$ cat config.mk
export PLATFORM = asap7
export DESIGN_NAME = instruction_fetch_stage_flat
export DESIGN_NICKNAME = d
export VERILOG_FILES = /design/src/rtl/instruction_fetch_stage_if.sv /design/src/rtl/instruction_fetch_stage.sv /design/src/flat_wrapper.sv
export SDC_FILE = /design/constraint.sdc
export NUM_CORES = 1
export LEC_CHECK = 0
export BUFFER_PORTS_ARGS = -buffer_cell BUFx2_ASAP7_75t_R
export CAP_MARGIN = 20
export CORE_MARGIN = 1.5
export CORE_UTILIZATION = 51
export CORNER = BC
export CTS_CLUSTER_SIZE = 8
export DETAILED_ROUTE_END_ITERATION = 7
export MAX_ROUTING_LAYER = M5
export PLACE_DENSITY = 0.78
export SLEW_MARGIN = 15
export SYNTH_ARGS = -nofsm -noshare
export SYNTH_HDL_FRONTEND = slang
export SYNTH_SLANG_ARGS = --single-unit
$ cat constraint.sdc
# times in ps, capacitances in fF
create_clock -name Clock -period 250 [get_ports Clock]
set_input_delay 12.5 -clock Clock [delete_from_list [all_inputs] [get_ports Clock]]
set_output_delay 12.5 -clock Clock [all_outputs]
set_load 0.5 [all_outputs]
$ cat src/rtl/instruction_fetch_stage_if.sv
// Instruction-memory request/ready bus between the IF stage and its memory.
// The fetch stage drives the request side; the memory answers with ready/data.
interface instruction_fetch_stage_if;
  logic        IMem_Req;
  logic [31:0] IMem_Addr;
  logic        IMem_Ready;
  logic [31:0] IMem_Data;

  modport master (
    output IMem_Req,
    output IMem_Addr,
    input  IMem_Ready,
    input  IMem_Data
  );

  modport slave (
    input  IMem_Req,
    input  IMem_Addr,
    output IMem_Ready,
    output IMem_Data
  );
endinterface

$ cat src/rtl/instruction_fetch_stage.sv
// Pipeline IF stage: owns the program counter, runs the instruction-memory
// request/ready handshake, applies ID redirects and hazard stalls, and drives
// the IF/ID pipeline register consumed by decode.
//
// Three states:
//   FETCH   - normal operation; a request may be outstanding.
//   HOLD    - a fetch completed while ID was stalled; the word waits in the
//             hold buffer until ID can take it.
//   DISCARD - a redirect arrived while a request was outstanding; the old
//             request is finished and its data thrown away before the PC
//             moves to the redirect target.
module instruction_fetch_stage #(
  parameter logic [31:0] RESET_PC  = 32'h0000_0000,
  parameter logic [31:0] NOP_INSTR = 32'h0000_0000
) (
  input  logic                             Clock,
  input  logic                             Reset,
  input  logic                             PCSel,
  input  logic [31:0]                      BranchPC,
  input  logic                             Stall_PC,
  input  logic                             Stall_ID,
  instruction_fetch_stage_if.master        imem,
  output logic [31:0]                      Instruction,
  output logic [31:0]                      PCPlusFour,
  output logic                             IF_ID_Valid,
  output logic [31:0]                      PC_out
);

  localparam logic [1:0] ST_FETCH   = 2'd0;
  localparam logic [1:0] ST_HOLD    = 2'd1;
  localparam logic [1:0] ST_DISCARD = 2'd2;

  // Fetch addresses are always word aligned; the low two bits are dropped.
  localparam logic [31:0] ALIGN_MASK       = 32'hFFFF_FFFC;
  localparam logic [31:0] RESET_PC_ALIGNED = RESET_PC & ALIGN_MASK;

  // Architectural and pipeline state
  logic [1:0]  state_r;
  logic [31:0] pc_r;
  logic        pending_r;       // a request was issued and has not yet seen Ready
  logic [31:0] redirect_pc_r;   // target to load once DISCARD completes
  logic [31:0] if_instr_r;
  logic [31:0] if_pc4_r;
  logic        if_valid_r;
  logic [31:0] hold_instr_r;
  logic [31:0] hold_pc4_r;
  logic        hold_valid_r;

  // Per-cycle decisions
  logic        req_s;
  logic        complete_s;
  logic        outstanding_s;
  logic        redirect_s;
  logic [31:0] pc_plus4_s;
  logic [31:0] branch_aligned_s;

  // Request generation, handshake completion and redirect acceptance.
  always_comb begin
    req_s            = 1'b0;
    complete_s       = 1'b0;
    outstanding_s    = 1'b0;
    redirect_s       = 1'b0;
    pc_plus4_s       = pc_r + 32'd4;
    branch_aligned_s = BranchPC & ALIGN_MASK;

    if (!Reset) begin
      // Reset aborts any in-flight request without waiting for Ready.
      req_s = 1'b0;
    end else begin
      case (state_r)
        // Stall_PC only suppresses new requests; an outstanding one is kept.
        ST_FETCH:   req_s = pending_r | ~Stall_PC;
        ST_HOLD:    req_s = 1'b0;
        ST_DISCARD: req_s = 1'b1;
        default:    req_s = 1'b0;
      endcase
    end

    complete_s    = req_s & imem.IMem_Ready;
    outstanding_s = req_s & ~imem.IMem_Ready;
    // A redirect while ID is stalled is ignored; ID will present it again.
    redirect_s    = PCSel & if_valid_r & ~Stall_ID;
  end

  // PC, state machine, hold buffer and IF/ID register update.
  always_ff @(posedge Clock) begin
    if (!Reset) begin
      state_r       <= ST_FETCH;
      pc_r          <= RESET_PC_ALIGNED;
      pending_r     <= 1'b0;
      redirect_pc_r <= 32'h0000_0000;
      if_instr_r    <= NOP_INSTR;
      if_pc4_r      <= 32'h0000_0000;
      if_valid_r    <= 1'b0;
      hold_instr_r  <= NOP_INSTR;
      hold_pc4_r    <= 32'h0000_0000;
      hold_valid_r  <= 1'b0;
    end else if (redirect_s) begin
      // Flush IF/ID and the hold buffer; any fetch completing now is dropped.
      if_instr_r   <= NOP_INSTR;
      if_valid_r   <= 1'b0;
      hold_valid_r <= 1'b0;
      if (outstanding_s) begin
        // The memory still owes us a word for the old address: finish it first.
        redirect_pc_r <= branch_aligned_s;
        pending_r     <= 1'b1;
        state_r       <= ST_DISCARD;
      end else begin
        pc_r      <= branch_aligned_s;
        pending_r <= 1'b0;
        state_r   <= ST_FETCH;
      end
    end else begin
      case (state_r)
        ST_FETCH: begin
          if (complete_s) begin
            pc_r      <= pc_plus4_s;
            pending_r <= 1'b0;
            if (Stall_ID) begin
              // ID cannot take the word yet: park it and stop fetching.
              hold_instr_r <= imem.IMem_Data;
              hold_pc4_r   <= pc_plus4_s;
              hold_valid_r <= 1'b1;
              state_r      <= ST_HOLD;
            end else begin
              if_instr_r <= imem.IMem_Data;
              if_pc4_r   <= pc_plus4_s;
              if_valid_r <= 1'b1;
            end
          end else begin
            pending_r <= outstanding_s;
            if (!Stall_ID) begin
              // Nothing arrived (memory wait or Stall_PC): insert a bubble.
              if_instr_r <= NOP_INSTR;
              if_valid_r <= 1'b0;
            end else begin
              if_valid_r <= if_valid_r;
            end
          end
        end

        ST_HOLD: begin
          pending_r <= 1'b0;
          if (!Stall_ID) begin
            if_instr_r   <= hold_instr_r;
            if_pc4_r     <= hold_pc4_r;
            if_valid_r   <= hold_valid_r;
            hold_valid_r <= 1'b0;
            state_r      <= ST_FETCH;
          end else begin
            state_r <= ST_HOLD;
          end
        end

        ST_DISCARD: begin
          if (complete_s) begin
            // Old word is thrown away; resume at the redirect target.
            pc_r      <= redirect_pc_r;
            pending_r <= 1'b0;
            state_r   <= ST_FETCH;
          end else begin
            pending_r <= 1'b1;
          end
          if (!Stall_ID) begin
            if_instr_r <= NOP_INSTR;
            if_valid_r <= 1'b0;
          end else begin
            if_valid_r <= if_valid_r;
          end
        end

        default: begin
          state_r   <= ST_FETCH;
          pending_r <= 1'b0;
        end
      endcase
    end
  end

  // In DISCARD the PC has not moved yet, so it still names the outstanding address.
  assign imem.IMem_Req  = req_s;
  assign imem.IMem_Addr = pc_r & ALIGN_MASK;

  assign Instruction = if_instr_r;
  assign PCPlusFour  = if_pc4_r;
  assign IF_ID_Valid = if_valid_r;
  assign PC_out      = pc_r;

endmodule

$ cat src/flat_wrapper.sv
// flat-port wrapper written by rule: the top's interface ports become plain ports
module instruction_fetch_stage_flat 
#(
  parameter logic [31:0] RESET_PC  = 32'h0000_0000,
  parameter logic [31:0] NOP_INSTR = 32'h0000_0000
)
  (Clock, Reset, PCSel, BranchPC, Stall_PC, Stall_ID, Instruction, PCPlusFour, IF_ID_Valid, PC_out, imem_IMem_Req, imem_IMem_Addr, imem_IMem_Ready, imem_IMem_Data);
  instruction_fetch_stage_if imem_i ();
  input  logic Clock;
  input  logic Reset;
  input  logic PCSel;
  input  logic [31:0] BranchPC;
  input  logic Stall_PC;
  input  logic Stall_ID;
  output logic [31:0] Instruction;
  output logic [31:0] PCPlusFour;
  output logic IF_ID_Valid;
  output logic [31:0] PC_out;
  output wire logic [$bits(imem_i.IMem_Req)-1:0] imem_IMem_Req;
  output wire logic [$bits(imem_i.IMem_Addr)-1:0] imem_IMem_Addr;
  input wire logic [$bits(imem_i.IMem_Ready)-1:0] imem_IMem_Ready;
  input wire logic [$bits(imem_i.IMem_Data)-1:0] imem_IMem_Data;
  assign imem_IMem_Req = imem_i.IMem_Req;
  assign imem_IMem_Addr = imem_i.IMem_Addr;
  assign imem_i.IMem_Ready = imem_IMem_Ready;
  assign imem_i.IMem_Data = imem_IMem_Data;
  instruction_fetch_stage #(.RESET_PC(RESET_PC), .NOP_INSTR(NOP_INSTR)) u_core (.Clock(Clock), .Reset(Reset), .PCSel(PCSel), .BranchPC(BranchPC), .Stall_PC(Stall_PC), .Stall_ID(Stall_ID), .imem(imem_i), .Instruction(Instruction), .PCPlusFour(PCPlusFour), .IF_ID_Valid(IF_ID_Valid), .PC_out(PC_out));
endmodule
* Word-level counts from Yosys, hierarchy flattened
Cells that the tools add are included.
** Storage, ports and cells
- Register bits after elaboration :: 195
- Input port bits :: 70
- Output and inout port bits :: 130
- Logic and storage cells :: 81
** Cells by class
- Add/subtract/negate cells :: 1
- Equal/unequal tests :: 11
- Multiplexer cells :: 37
- Bitwise operators :: 10
- Reduce and logical (&&, ||, !) cells :: 12
** Operator list (count)
- $mux 32 :: 11
- $pmux 32 s2 :: 2
- $pmux 32 s3 :: 1
- $add 32x3->32 const B :: 1
- $mux 1 :: 13
- $reduce_and 4->1 :: 3
- $mux 2 :: 5
- $ne 2x2->1 const B :: 4
- $ne 3x1->1 const B :: 2
- $pmux 1 s2 :: 3
- $pmux 2 s3 :: 1
- $reduce_and 3->1 :: 2
- $reduce_bool 3->1 :: 2
- $not 1->1 :: 5
- $reduce_and 5->1 :: 1
- $and 1x1->1 :: 4
- $ne 3x2->1 const B :: 1
- $ne 3x3->1 const B :: 1
- $pmux 1 s3 :: 1
- $eq 2x1->1 const B :: 1
- $eq 2x2->1 const B :: 1
- $logic_not 2->1 :: 1
- $ne 2x1->1 const B :: 1
- $reduce_and 2->1 :: 1
- 3 further kinds :: 3

* Logic depth before layout (Yosys ltp)
Gate-level depths: netlist (run 1).
- Word-level depth :: 8
- Mapped depth :: 9

* Worst setup path before layout (run 1)
No wires, ideal clock.
- Path kind :: reg-to-reg
- Start point :: register u_core.pc_r[4], in the netlist u_core.PC_out[4]
- End point :: register u_core.pc_r[23], in the netlist u_core.PC_out[23]
- Setup time :: 10.1 ps
- Data arrival time :: 237.5 ps
- Slack :: 2.4 ps
- Cell stages (with the launch flop) :: 8
- Path buffers :: 1
- Clock period less this slack :: 247.6 ps
- Cell sequence :: DFFHQNx1 OR5x1 BUFx3 OR3x2 OR4x2 OR4x1 OA211x2 OA211x2
** Between the ends
- Cells in the longest elaborated chain, start to end :: 4
** Ends and longest elaborated chain
- start: declaration :: RTL line instruction_fetch_stage.sv:39 : logic [31:0] pc_r;
- start signal: assignment :: RTL line instruction_fetch_stage.sv:109 : pc_r <= branch_aligned_s;
- start signal: assignment :: RTL line instruction_fetch_stage.sv:117 : pc_r <= pc_plus4_s;
- start signal: assignment :: RTL line instruction_fetch_stage.sv:158 : pc_r <= redirect_pc_r;
- $add 32x3->32 :: RTL line instruction_fetch_stage.sv:63 : pc_plus4_s = pc_r + 32'd4;
- $mux 32 :: RTL line instruction_fetch_stage.sv:116 : if (complete_s) begin
- $pmux 32 s2 :: RTL line instruction_fetch_stage.sv:114 : case (state_r)
- $mux 32 :: RTL line instruction_fetch_stage.sv:98 : end else if (redirect_s) begin
No other way between the ends. The select of a mux whose other input is x is not followed.
A chain may end at the register's enable or synchronous reset.

* Worst setup path after layout (run 1)
- Start point :: register u_core.pc_r[5], in the netlist u_core.PC_out[5]
- End point :: register u_core.pc_r[28], in the netlist u_core.PC_out[28]
The elaborated chain is that of the path after synthesis.

==> results of run 1 <==
==> report_power, final <==
part | internal (uW) | switching, uW | total (uW)
Sequential | 1190 | 16.8 | 1210
Combinational | 188 | 171 | 359
Clock | 586 | 513 | 1100
==> layout by cell type (no fill, tap or decap), types with 3 or more instances in the layout <==
master / count
NOR3x1: 3
OA211x2: 122
NAND2x1: 77
DFFHQNx1: 189
TIELOx1: 6
BUFx6f: 6
OAI21x1: 32
OA21x2: 24
AND3x1: 32
XNOR2x2: 15
OR5x1: 4
BUFx24: 3
INVx1: 163
AND4x1: 3
AO32x1: 74
BUFx3: 41
CKINVDCx6p67: 4
OAI22x1: 4
AOI21x1: 3
AOI211x1: 5
OR4x1: 20
OR3x1: 17
AND2x2: 56
AOI22x1: 7
NOR2x1: 13
BUFx10: 16
BUFx2: 384
OR2x2: 17
AO221x1: 9
AO21x1: 92
==> metal layers <==
metal	share of wire, %	vias to the layer above	GRT usage [%]
M7	0	-	-
M2	38	6196	26.26
M1	-	4551	-
M5	4.8	0	3.536
M3	46	978	19.90
M4	12	148	2.284
M6	0	0	-
==> worst max-delay path: cells and delay by family (launching register included) <==
family	cells	cell delay (ps)
AOI/OAI and AO/OA	1	7
DFF	1	41
and+or+nand+nor	5	156
buffers and inverters	1	20
==> through the flow <==
step	instances	instance area, um2
finish	1584	173.5
CTS	1582	173.4
global placement	1359	151.9
global route	1584	173.5
floorplan	1135	139.8
detailed placement	1359	151.9
==> path summary, 6_finish.rpt <==
check	slack, ps	cells after the start	from	endpoint
min reg2reg	38	1	u_core.PC_out[31]	u_core.PC_out[31]
max reg2reg	10	7	u_core.PC_out[5]	u_core.PC_out[28]
max	10	7	u_core.PC_out[5]	u_core.PC_out[28]
min	2	3	Reset	u_core.state_r[1]
==> layout make-up <==
| class | instances | area [um2] |
|---|---|---|
| multi-input cells | 643 | 67.48 |
| flip-flops and latches | 189 | 55.11 |
| fillers | 1280 | 94.16 |
| repair buffers | 431 | 32.46 |
| clock inverters | 12 | 2.916 |
| tie cells | 6 | 0.2624 |
| clock buffers | 20 | 4.680 |
| well taps | 120 | 3.499 |
| inverters | 163 | 7.130 |
==> flip-flops by register name, indices dropped and copies added, names as in the netlist, 2 cells and up <==
signal and count:
u_core.PC_out 30, u_core.hold_instr_r 32, u_core.Instruction 32, u_core.redirect_pc_r 30, u_core.hold_pc4_r 30, u_core.PCPlusFour 30
u_core.state_r 2
==> cells by family (layout without fill, tap and decap cells) <==
family	Yosys count	count (layout)	synth area share, %
DFF	189	189	39.48
buffers and inverters	297	626	12.20
AOI/OAI and AO/OA	377	377	30.12
xor gates and xnor gates	17	17	1.963
and+or+nand+nor	249	249	16.21
other	1	6	0.03133
==> key figures, run 1 <==
Status
  • Status: finished, final reports clean

Clock tree
  • PostCTS Resize Cnt: 0
  • Clk slew on worst S/H paths: 14 ps
  • Number of buffers created by CTS: 17
  • Hold bufs inserted after CTS: around 190
  • Insertion delay to the later sink of the worst-skew pair: roughly 65 ps
  • Post-CTS Setup Inserts: 0
  • CTS tree: done
  • Clock Tree Buf Depth: 2
  • CTS root buf: BUFx4
  • Clock sink total: around 190
  • Max H-tree Level: 4

Route
  • Ratio of routed vias to standard cells: between 7 and 8
  • Drt pass-1 iters: 4
  • Initial drt markers: between 300 and 400
  • M3 Wirelength: ~1600 um
  • Wire length per cell after detailed routing: around 2.2 um
  • M4 wirelength from detailed routing: around 410 um
  • Count of nets left with antenna violations after detail routing: 0
  • Aggregate routed wire length: 3458 um
  • Number of vias after detailed routing: roughly 12000
  • Total routed wire length on the M2 layer: ~1300 um
  • Remaining design rule violation count: 0

Floorplan
  • I/O Pins: 200
  • Initial standard-cell utilization of the core: 52.15%
  • Row Count: 60
  • Die footprint: approximately 380 um2
  • Core outline area: roughly 270 um2
  • Overall die width: just under 20 um
  • Die outline height: 19.54 um

Placement
  • Number of buffers inserted by port buffering: 191
  • Final weighted congestion in routability-driven placement: just over 0.6
  • HPWL after detailed placement: between 2000 and 2500 um
  • Place WS: 9.383 ps

STA
  • Final max-slew violation count: 0
  • Max Fclk: between 4 and 5 GHz
  • Setup violations, final: 0
  • Shortest period the worst path allows: about 240 ps
  • RSZ-0062 raised after global routing: no
  • Actual slew at the worst max-slew pin: between 200 and 250 ps
  • Layout Skew: ~5.2 ps
  • Setup TNS Final: 0 ps
  • Final count of hold timing violations: 0
  • Minimum setup slack in the final design: between 10 and 15 ps
  • Normalized max-slew margin: 30.06%
  • Post-Route Hold Slack: about 1.8 ps
  • Post-route fraction of the period consumed by the critical path: between 90% and 100%

Cells and area
  • Area growth from synthesis to layout: 24.30%
  • # nets final: 1521
  • Count of inserted antenna diode cells: 0
  • Fraction of layout instances using a drive strength above 1: 48.16%
  • Final cell utilization of the core: approximately 65%

Worst setup path
  • Slowest cell delay on critical path: roughly 42 ps
  • Cells along the critical path: OR5x1 -> OR3x2 -> BUFx3 -> OR4x1 -> AND3x1 -> OR4x1 -> OAI21x1
  • Data arrival time of the critical path: around 290 ps
  • Required time at the endpoint of the critical path: between 200 and 300 ps
  • Critical path fanouts, max: 8
  • Crit Path Class: register to register
  • Setup crit start kind: register
  • Critical-path top delay cell: OR5x1
  • Most common cell on crit path: OR4x1
  • Crit. End Element: register

Synth
  • Most frequent cell after synthesis: DFFHQNx1
  • Flops & latches, synth: between 150 and 200
  • Library cell with the largest summed area after synthesis: DFFHQNx1
  • Total of warnings raised by yosys: 1
  • Portion of the post-synthesis area used by sequential elements: 39.48%
  • Total standard cell area after synthesis: approximately 140 um2
  • Area share of the largest cell type after synthesis: between 30% and 40%
  • Cell types with the highest counts after synthesis: DFFHQNx1 (189), INVx1 (163), BUFx2 (131), OA211x2 (122), AO21x1 (92)
  • Top cells by area, synth: DFFHQNx1 (39%), OA211x2 (10%), BUFx2 (6.8%), AO32x1 (6.2%), AO21x1 (5.8%)
  • Number of distinct library cells after synthesis: 38
  • Prevailing post-synth register cell: DFFHQNx1
  • Mapped Avg Cell Area: approximately 0.12 um2
  • Post-Synthesis Cells: between 1000 and 1500
  • Post-synthesis async set-or-reset flop share: 0%

Power and ir drop
  • Maximum vdd ir drop: between 0.007 and 0.008 V
  • PD cells: 15360 nW/um2
  • P_leak: 0.1186 uW
  • Final total power: between 2000 and 3000 uW

GRT
  • Vias in the first global route: about 11000
  • Remaining Overflow, GRT: 0
  • Largest net degree at the start of global routing: 90
  • Total routing resource utilization after global routing: between 10% and 20%
  • Global-route wire length before repair: 5385 um

Hold path
  • Worst min-delay path category: input pin to register

Run
  • Number of violations of the max-capacitance limit: 0
(Power assumes the default switching activity.)
==> run 2, diff against run 1 <==
--- a/config.mk
+++ b/config.mk
@@ -5,6 +5,7 @@
 export SDC_FILE = /design/constraint.sdc
 export NUM_CORES = 1
 export LEC_CHECK = 0
+export ABC_AREA = 1
 export BUFFER_PORTS_ARGS = -buffer_cell BUFx2_ASAP7_75t_R
 export CAP_MARGIN = 20
 export CORE_MARGIN = 1.5
==> constraint.sdc (replaced) <==
# times in ps, capacitances in fF
create_clock -name Clock -period 250 [get_ports Clock]
set_input_delay 12.5 -clock Clock [delete_from_list [all_inputs] [get_ports Clock]]
set_output_delay 12.5 -clock Clock [all_outputs]
set_load 2 [all_outputs]
==> run 2 against run 1 <==
  * Sequential share of layout area decreased by 2.0 points
  * Combinational power rose by 53%
  * Via count fell by 1.6%
  * Critical path depth up 1
  * Register-to-register slack better by 3 ps
  * First-iteration DRC count shrank 49%
  * Synthesized cell count rose by 7.3%
==> key figures, run 2 <==
Synth
  • Prevailing post-synth register cell: DFFHQNx1
  • Number of distinct library cells after synthesis: 31 (-18%)
  • Most frequent cell after synthesis: DFFHQNx1
  • Total of warnings raised by yosys: 1 (unchanged)
  • Total standard cell area after synthesis: 150.1 um2 (+7.6%)
  • Top cells by area, synth: DFFHQNx1 (37%), AOI21x1 (13%), NAND2x1 (8.1%), AO21x1 (7.2%), NOR2x1 (6.6%)
  • Mapped Avg Cell Area: 0.1238 um2 (+0.19%)
  • Post-synthesis async set-or-reset flop share: 0% (unchanged)
  • Cell types with the highest counts after synthesis: DFFHQNx1 (189), AOI21x1 (171), NAND2x1 (139), INVx1 (133), AO21x1 (123)
  • Portion of the post-synthesis area used by sequential elements: 36.71% (-2.8 points)
  • Post-Synthesis Cells: 1213 (+7.3%)
  • Library cell with the largest summed area after synthesis: DFFHQNx1
  • Area share of the largest cell type after synthesis: 36.71% (-2.8 points)
  • Flops & latches, synth: 189 (unchanged)

Route
  • Wire length per cell after detailed routing: 1.992 um (-8.7%)
  • Initial drt markers: 195 (-49%)
  • Number of vias after detailed routing: 11684 (-1.6%)
  • Ratio of routed vias to standard cells: 6.809 (-9.2%)
  • Drt pass-1 iters: 3 (-1)
  • Remaining design rule violation count: 0 (unchanged)
  • Count of nets left with antenna violations after detail routing: 0 (unchanged)
  • Aggregate routed wire length: 3419 um (-1.1%)

Cells and area
  • # nets final: 1648 (+8.3%)
  • Fraction of layout instances using a drive strength above 1: 39.31% (-8.8 points)
  • Area growth from synthesis to layout: 23.44%
  • Most common cell after layout, fill and taps aside: BUFx2
  • Count of inserted antenna diode cells: 0 (unchanged)
  • Most frequent cells in the layout: BUFx2 (420), DFFHQNx1 (189), AOI21x1 (171), NAND2x1 (139), INVx1 (130)
  • Final std cells w/o fill: 1716 (+8.3%)

STA
  • Shortest period the worst path allows: 237.3 ps (-2.693 ps)
  • Actual slew at the worst max-slew pin: 121.0 ps (-102.9 ps)
  • Final count of hold timing violations: 0 (unchanged)
  • Setup violations, final: 0 (unchanged)
  • Setup TNS Final: 0 ps (unchanged)
  • Normalized max-slew margin: 62.20% (+32 points)
  • Max Fclk: 4.215 GHz (+1.1%)
  • Post-route fraction of the period consumed by the critical path: 94.90% (-1.1 points)
  • Post-Route Hold Slack: 3.626 ps (+1.863 ps)
  • RSZ-0062 raised after global routing: no
  • Layout Skew: 6.249 ps (+1.030 ps)
  • Final max-slew violation count: 0 (unchanged)

Worst setup path
  • Reg2Reg Launch Point: u_core.PC_out[2]
  • Required time at the endpoint of the critical path: 301 ps (+2 ps)
  • Crit. End Element: register
  • FF-to-FF setup slack: 13 ps (+3 ps)
  • Crit Path Class: register to register
  • Setup crit start kind: register
  • Critical path fanouts, max: 7 (-1)
  • Data arrival time of the critical path: 288 ps (about the same)
  • Source of the critical timing path: u_core.PC_out[2]

Placement
  • HPWL after detailed placement: 2379 um (+1.7%)
  • Cells after DPL: 1458 (+7.3%)
  • Number of buffers inserted by port buffering: 191 (unchanged)
  • Final weighted congestion in routability-driven placement: 0.6125 (-0.49%)

Floorplan
  • Row Count: 63 (+5.0%)
  • I/O Pins: 200 (unchanged)
  • Overall die width: 20.16 um (+3.1%)
  • Core outline area: 291.2 um2 (+8.8%)
  • Die outline height: 20.16 um (+3.1%)
  • Initial standard-cell utilization of the core: 51.56% (-0.59 points)
  • Die footprint: 406.3 um2 (+6.4%)

Clock tree
  • CTS root buf: BUFx4
  • Insertion delay to the later sink of the worst-skew pair: 66 ps (about the same)
  • Clock Tree Buf Depth: 2 (unchanged)
  • Clk slew on worst S/H paths: 16 ps (+2 ps)
  • Max H-tree Level: 4 (unchanged)
  • Clock sink total: 189 (unchanged)
  • Post-CTS Setup Inserts: 0 (unchanged)
  • CTS tree: done
  • Number of buffers created by CTS: 17 (unchanged)

Power and ir drop
  • Final total power: 2821 uW (+5.8%)
  • P_leak: 0.1164 uW (-1.9%)
  • PD cells: 15220 nW/um2 (-0.90%)
  • Maximum vdd ir drop: 0.007692 V (+4.7%)

GRT
  • Total routing resource utilization after global routing: 13.14% (-0.69 points)
  • Global-route wire length before repair: 5425 um (+0.74%)
  • Remaining Overflow, GRT: 0 (unchanged)
  • Vias in the first global route: 11032 (+4.6%)
  • Largest net degree at the start of global routing: 54 (-40%)

Hold path
  • Worst min-delay path category: input pin to register
  • Hold path start: BranchPC[14]

Status
  • Status: finished, final reports clean

Run
  • Number of violations of the max-capacitance limit: 0 (unchanged)
run 2: cell count changes in the layout (fill, tap and decap cells not counted), sizes merged, moves of 31 or more:
cell / delta
AO21: +31
OA211: -116
AOI21: +168
AO32: -74
NAND2: +63
NOR2: +104
AND2: -36
OA21: +56
run 2: critical path, cell delays in order, from the launching register on:
cell and delay [ps]:
DFFHQNx1 48, NOR2x1 25, NAND2x1 24, NOR2x1 31
NAND2x1 22, NOR2x1 21, XOR2x2 33, OAI21x1 9
AOI21x1 9
run 2: cell families (layout without fill, tap and decap cells):
logic type / Yosys count / after routing / share of synthesized area (%)
simple gates: 296 / 296 / 17.87
flops: 189 / 189 / 36.71
other cells: 1 / 6 / 0.02913
compound gates: 459 / 459 / 33.65
buf+inv: 250 / 622 / 9.827
xor+xnor: 18 / 18 / 1.923
run 2: final cells by class:
class	count	area (um2)
clock buffer	26	5.088
clock inverter	5	0.4811
fill	1434	105.8
inverter	137	6.109
multi-input combinational	773	80.23
sequential	189	55.11
tap	126	3.674
tie	6	0.2624
timing repair buffer	454	34.38
run 2: metal layers:
metal | global-route usage, % | vias to the layer above | wire (um)
M1 | - | 4650 | -
M7 | - | - | 0
M6 | - | 0 | 0
M4 | 2.375 | 104 | 296
M3 | 20.35 | 657 | 1648
M5 | 2.351 | 0 | 105
M2 | 23.93 | 6273 | 1369
run 2: path summary, 6_finish.rpt:
kind / endpoint / depth (start not counted)
max: u_core.PC_out[30] / 8
min: u_core.PC_out[14] / 7
max reg2reg: u_core.PC_out[30] / 8
min reg2reg: u_core.hold_pc4_r[14] / 1
run 2: stage by stage:
step | instance area, um2 | setup slack, ps | utilization (%)
CTS | 185.1 | 13.97 | 63.58
detailed placement | 163.2 | 16.82 | 56.06
global placement | 163.2 | 20.04 | 56.06
global route | 185.3 | 3.387 | 63.65
finish | 185.3 | 12.74 | 63.65
floorplan | 150.4 | 16.97 | -
run 2: what timing repair did:
action / in CTS / in global routing
hold endpoints to repair: 127 / 4
setup endpoints to repair: 0 / 0
gates resized for setup: 0 / 0
hold buffers: 224 / 3
run 2: report_power, final:
group          internal, uW  total (uW)  switching, uW
clock network           573        1010            440
logic                   253         550            297
registers              1220        1260           42.3
==> run 3, diff against run 2 <==
--- a/config.mk
+++ b/config.mk
@@ -15,6 +15,7 @@
 export DETAILED_ROUTE_END_ITERATION = 7
 export MAX_ROUTING_LAYER = M5
 export PLACE_DENSITY = 0.78
+export RECOVER_POWER = 25
 export SLEW_MARGIN = 15
 export SYNTH_ARGS = -nofsm -noshare
 export SYNTH_HDL_FRONTEND = slang
==> run 3 against run 2 <==
  * Fmax down 0.31%
  * Sequential power barely moved
  * Combinational power barely moved
  * Register-to-register slack about the same
  * Wire length barely moved
  * Sequential cell count unchanged
  * Global-route usage did not move
  * First-iteration DRC count fell by 16%
  * Die area unchanged
  * Clock skew about the same
  * Critical path depth is the same
  * Via count fell by 0.20%
  * Highest routed layer unchanged
==> key figures, run 3 (synthesized netlist as in run 2, its figures left out) <==
Status
  • Status: finished, final reports clean

Floorplan
  • Core outline area: 291.2 um2 (unchanged)
  • Initial standard-cell utilization of the core: 51.56% (unchanged)
  • I/O Pins: 200 (unchanged)
  • Die footprint: 406.3 um2 (unchanged)
  • Row Count: 63 (unchanged)
  • Die outline height: 20.16 um (unchanged)
  • Overall die width: 20.16 um (unchanged)

Worst setup path
  • Setup crit start kind: register
  • Most common cell on crit path: NOR2x1
  • Crit Path Class: register to register
  • Critical-path top delay cell: DFFHQNx1
  • Top Family by Delay on Critical Path: simple AND/OR/NAND/NOR gates
  • Data arrival time of the critical path: 289 ps (about the same)
  • Total buffers and inverters traversed by the critical path: 0 (unchanged)
  • Critical path fanouts, max: 7 (unchanged)
  • Cells along the critical path: NOR2x1 -> NAND2x1 -> NOR2x1 -> NAND2x1 -> NOR2x1 -> XOR2x2 -> OAI21x1 -> AOI21x1
  • Required time at the endpoint of the critical path: 301 ps (about the same)
  • Crit. End Element: register
  • Slowest cell delay on critical path: 48 ps (about the same)
  • FF-to-FF setup slack: 12 ps (about the same)

Clock tree
  • CTS tree: done
  • Clock Tree Buf Depth: 2 (unchanged)
  • Insertion delay to the later sink of the worst-skew pair: 66 ps (about the same)
  • Clk slew on worst S/H paths: 15 ps (about the same)
  • Number of buffers created by CTS: 17 (unchanged)
  • PostCTS Resize Cnt: 0 (unchanged)
  • CTS root buf: BUFx4
  • Clock sink total: 189 (unchanged)
  • Max H-tree Level: 4 (unchanged)

Cells and area
  • Fraction of layout instances using a drive strength above 1: 39.25% (-0.063 points)
  • Post-Layout Inst Area: 185.3 um2 (about the same)
  • Most common cell after layout, fill and taps aside: BUFx2
  • # nets final: 1648 (unchanged)
  • Count of filler cells inserted in the layout: 1435 (+0.070%)
  • Count of inserted antenna diode cells: 0 (unchanged)
  • Area growth from synthesis to layout: 23.38% (about the same)
  • Most frequent cells in the layout: BUFx2 (422), DFFHQNx1 (189), AOI21x1 (171), NAND2x1 (140), INVx1 (130)

Hold path
  • Worst min-delay path category: input pin to register

Placement
  • Standard cell area after detailed placement: 163.2 um2 (unchanged)
  • HPWL after detailed placement: 2379 um (unchanged)
  • Final weighted congestion in routability-driven placement: 0.6125 (unchanged)
  • Number of buffers inserted by port buffering: 191 (unchanged)

Power and ir drop
  • Power share of the clock group: 35.9% (about the same)
  • Final total power: 2821 uW (about the same)
  • Share of total power in sequential cells: 44.6% (about the same)
  • Maximum vdd ir drop: 0.007688 V (about the same)
  • P_leak: 0.1162 uW (-0.10%)
  • Switching pwr: 778.5 uW (about the same)
  • Share of total power consumed by net switching: 27.60% (about the same)
  • PD cells: 15230 nW/um2 (about the same)
  • Combinational cell fraction of total power: 19.5% (about the same)
  • Cell internal pwr: 2042 uW (about the same)

Route
  • Drt pass-1 iters: 4 (+1)
  • Count of nets left with antenna violations after detail routing: 0 (unchanged)
  • Aggregate routed wire length: 3417 um (about the same)
  • Wire length per cell after detailed routing: 1.991 um (about the same)
  • Remaining design rule violation count: 0 (unchanged)
  • Ratio of routed vias to standard cells: 6.795 (-0.20%)
  • Initial drt markers: 163 (-16%)
  • Number of vias after detailed routing: 11661 (-0.20%)

STA
  • Shortest period the worst path allows: 238.0 ps (+0.7397 ps)
  • Post-Route Hold Slack: 3.639 ps (+0.01329 ps)
  • Final count of hold timing violations: 0 (unchanged)
  • Layout Skew: 6.241 ps (-0.007100 ps)
  • Actual slew at the worst max-slew pin: 129.7 ps (+8.696 ps)
  • RSZ-0062 raised after global routing: no
  • Setup TNS Final: 0 ps (unchanged)
  • Final max-slew violation count: 0 (unchanged)
  • Setup violations, final: 0 (unchanged)
  • Normalized max-slew margin: 59.48% (-2.7 points)
  • Post-route fraction of the period consumed by the critical path: 95.20% (+0.30 points)
  • Max Fclk: 4.202 GHz (-0.31%)

GRT
  • Total routing resource utilization after global routing: 13.14% (unchanged)
  • Largest net degree at the start of global routing: 54 (unchanged)
  • Vias in the first global route: 11032 (unchanged)
  • Global-route wire length before repair: 5425 um (unchanged)
  • Remaining Overflow, GRT: 0 (unchanged)

Run
  • Number of violations of the max-capacitance limit: 0 (unchanged)
==> run 3: cell types whose count changed in the layout (fill, tap and decap cells not counted) <==
| cell | change |
|---|---|
| BUFx2 | +2 |
| BUFx3 | -2 |
| NAND2x1 | +1 |
| NAND2x2 | -1 |
==> run 3: worst paths after layout <==
check,startpoint,endpoint,cells after the start
setup / recovery,u_core.PC_out[2],u_core.PC_out[30],8
hold / removal,BranchPC[14],u_core.PC_out[14],7
setup reg to reg,u_core.PC_out[2],u_core.PC_out[30],8
hold reg to reg,u_core.hold_pc4_r[14],u_core.hold_pc4_r[14],1
==> run 3: cell type report <==
type / instances / area (um2) / share of cell area, %
multi-input combinational: 773 / 80.18 / 43.28
sequential: 189 / 55.11 / 29.75
timing repair buffer: 454 / 34.35 / 18.54
inverter: 137 / 6.109 / 3.298
clock buffer: 26 / 5.088 / 2.747
tap: 126 / 3.674 / 1.983
clock inverter: 5 / 0.4811 / 0.2597
tie: 6 / 0.2624 / 0.1417
==> run 3: tightest hold or removal path: cells and delay by family <==
kind,cells,cell delay [ps]
compound gates,2,15
simple gates,1,10
buf+inv,4,43
==> run 3: power by group through the flow <==
stage               Sequential (uW)  Clock [uW]  Combinational, uW
detailed placement             1300           0                475
global placement               1300           0                472
global route                   1260        1050                574
finish                         1260        1010                550
floorplan                      1290           0                376
CTS                            1260        1020                546
==> run 3: timing repair <==
action / 4_1_cts / 5_1_grt
hold buffers: 224 / 3
setup buffers: 0 / 0
setup endpoints to repair: 0 / 0
hold endpoints to repair: 127 / 4
==> run 3: metrics by stage <==
stage | instances | utilization [%] | worst slack [ps]
6_report | 1716 | 63.62 | 12.00
5_1_grt | 1716 | 63.62 | 3.291
4_1_cts | 1713 | 63.58 | 13.97
3_5_place_dp | 1458 | 56.06 | 16.82
3_3_place_gp | 1458 | 56.06 | 20.04
2_1_floorplan | 1218 | - | 16.97
==> run 3: per-layer routing <==
metal / track usage [%] / wire, um / vias up
M7: - / 0 / -
M6: - / 0 / 0
M5: 2.351 / 105 / 0
M4: 2.375 / 298 / 104
M3: 20.35 / 1643 / 662
M2: 23.93 / 1370 / 6245
M1: - / - / 4650
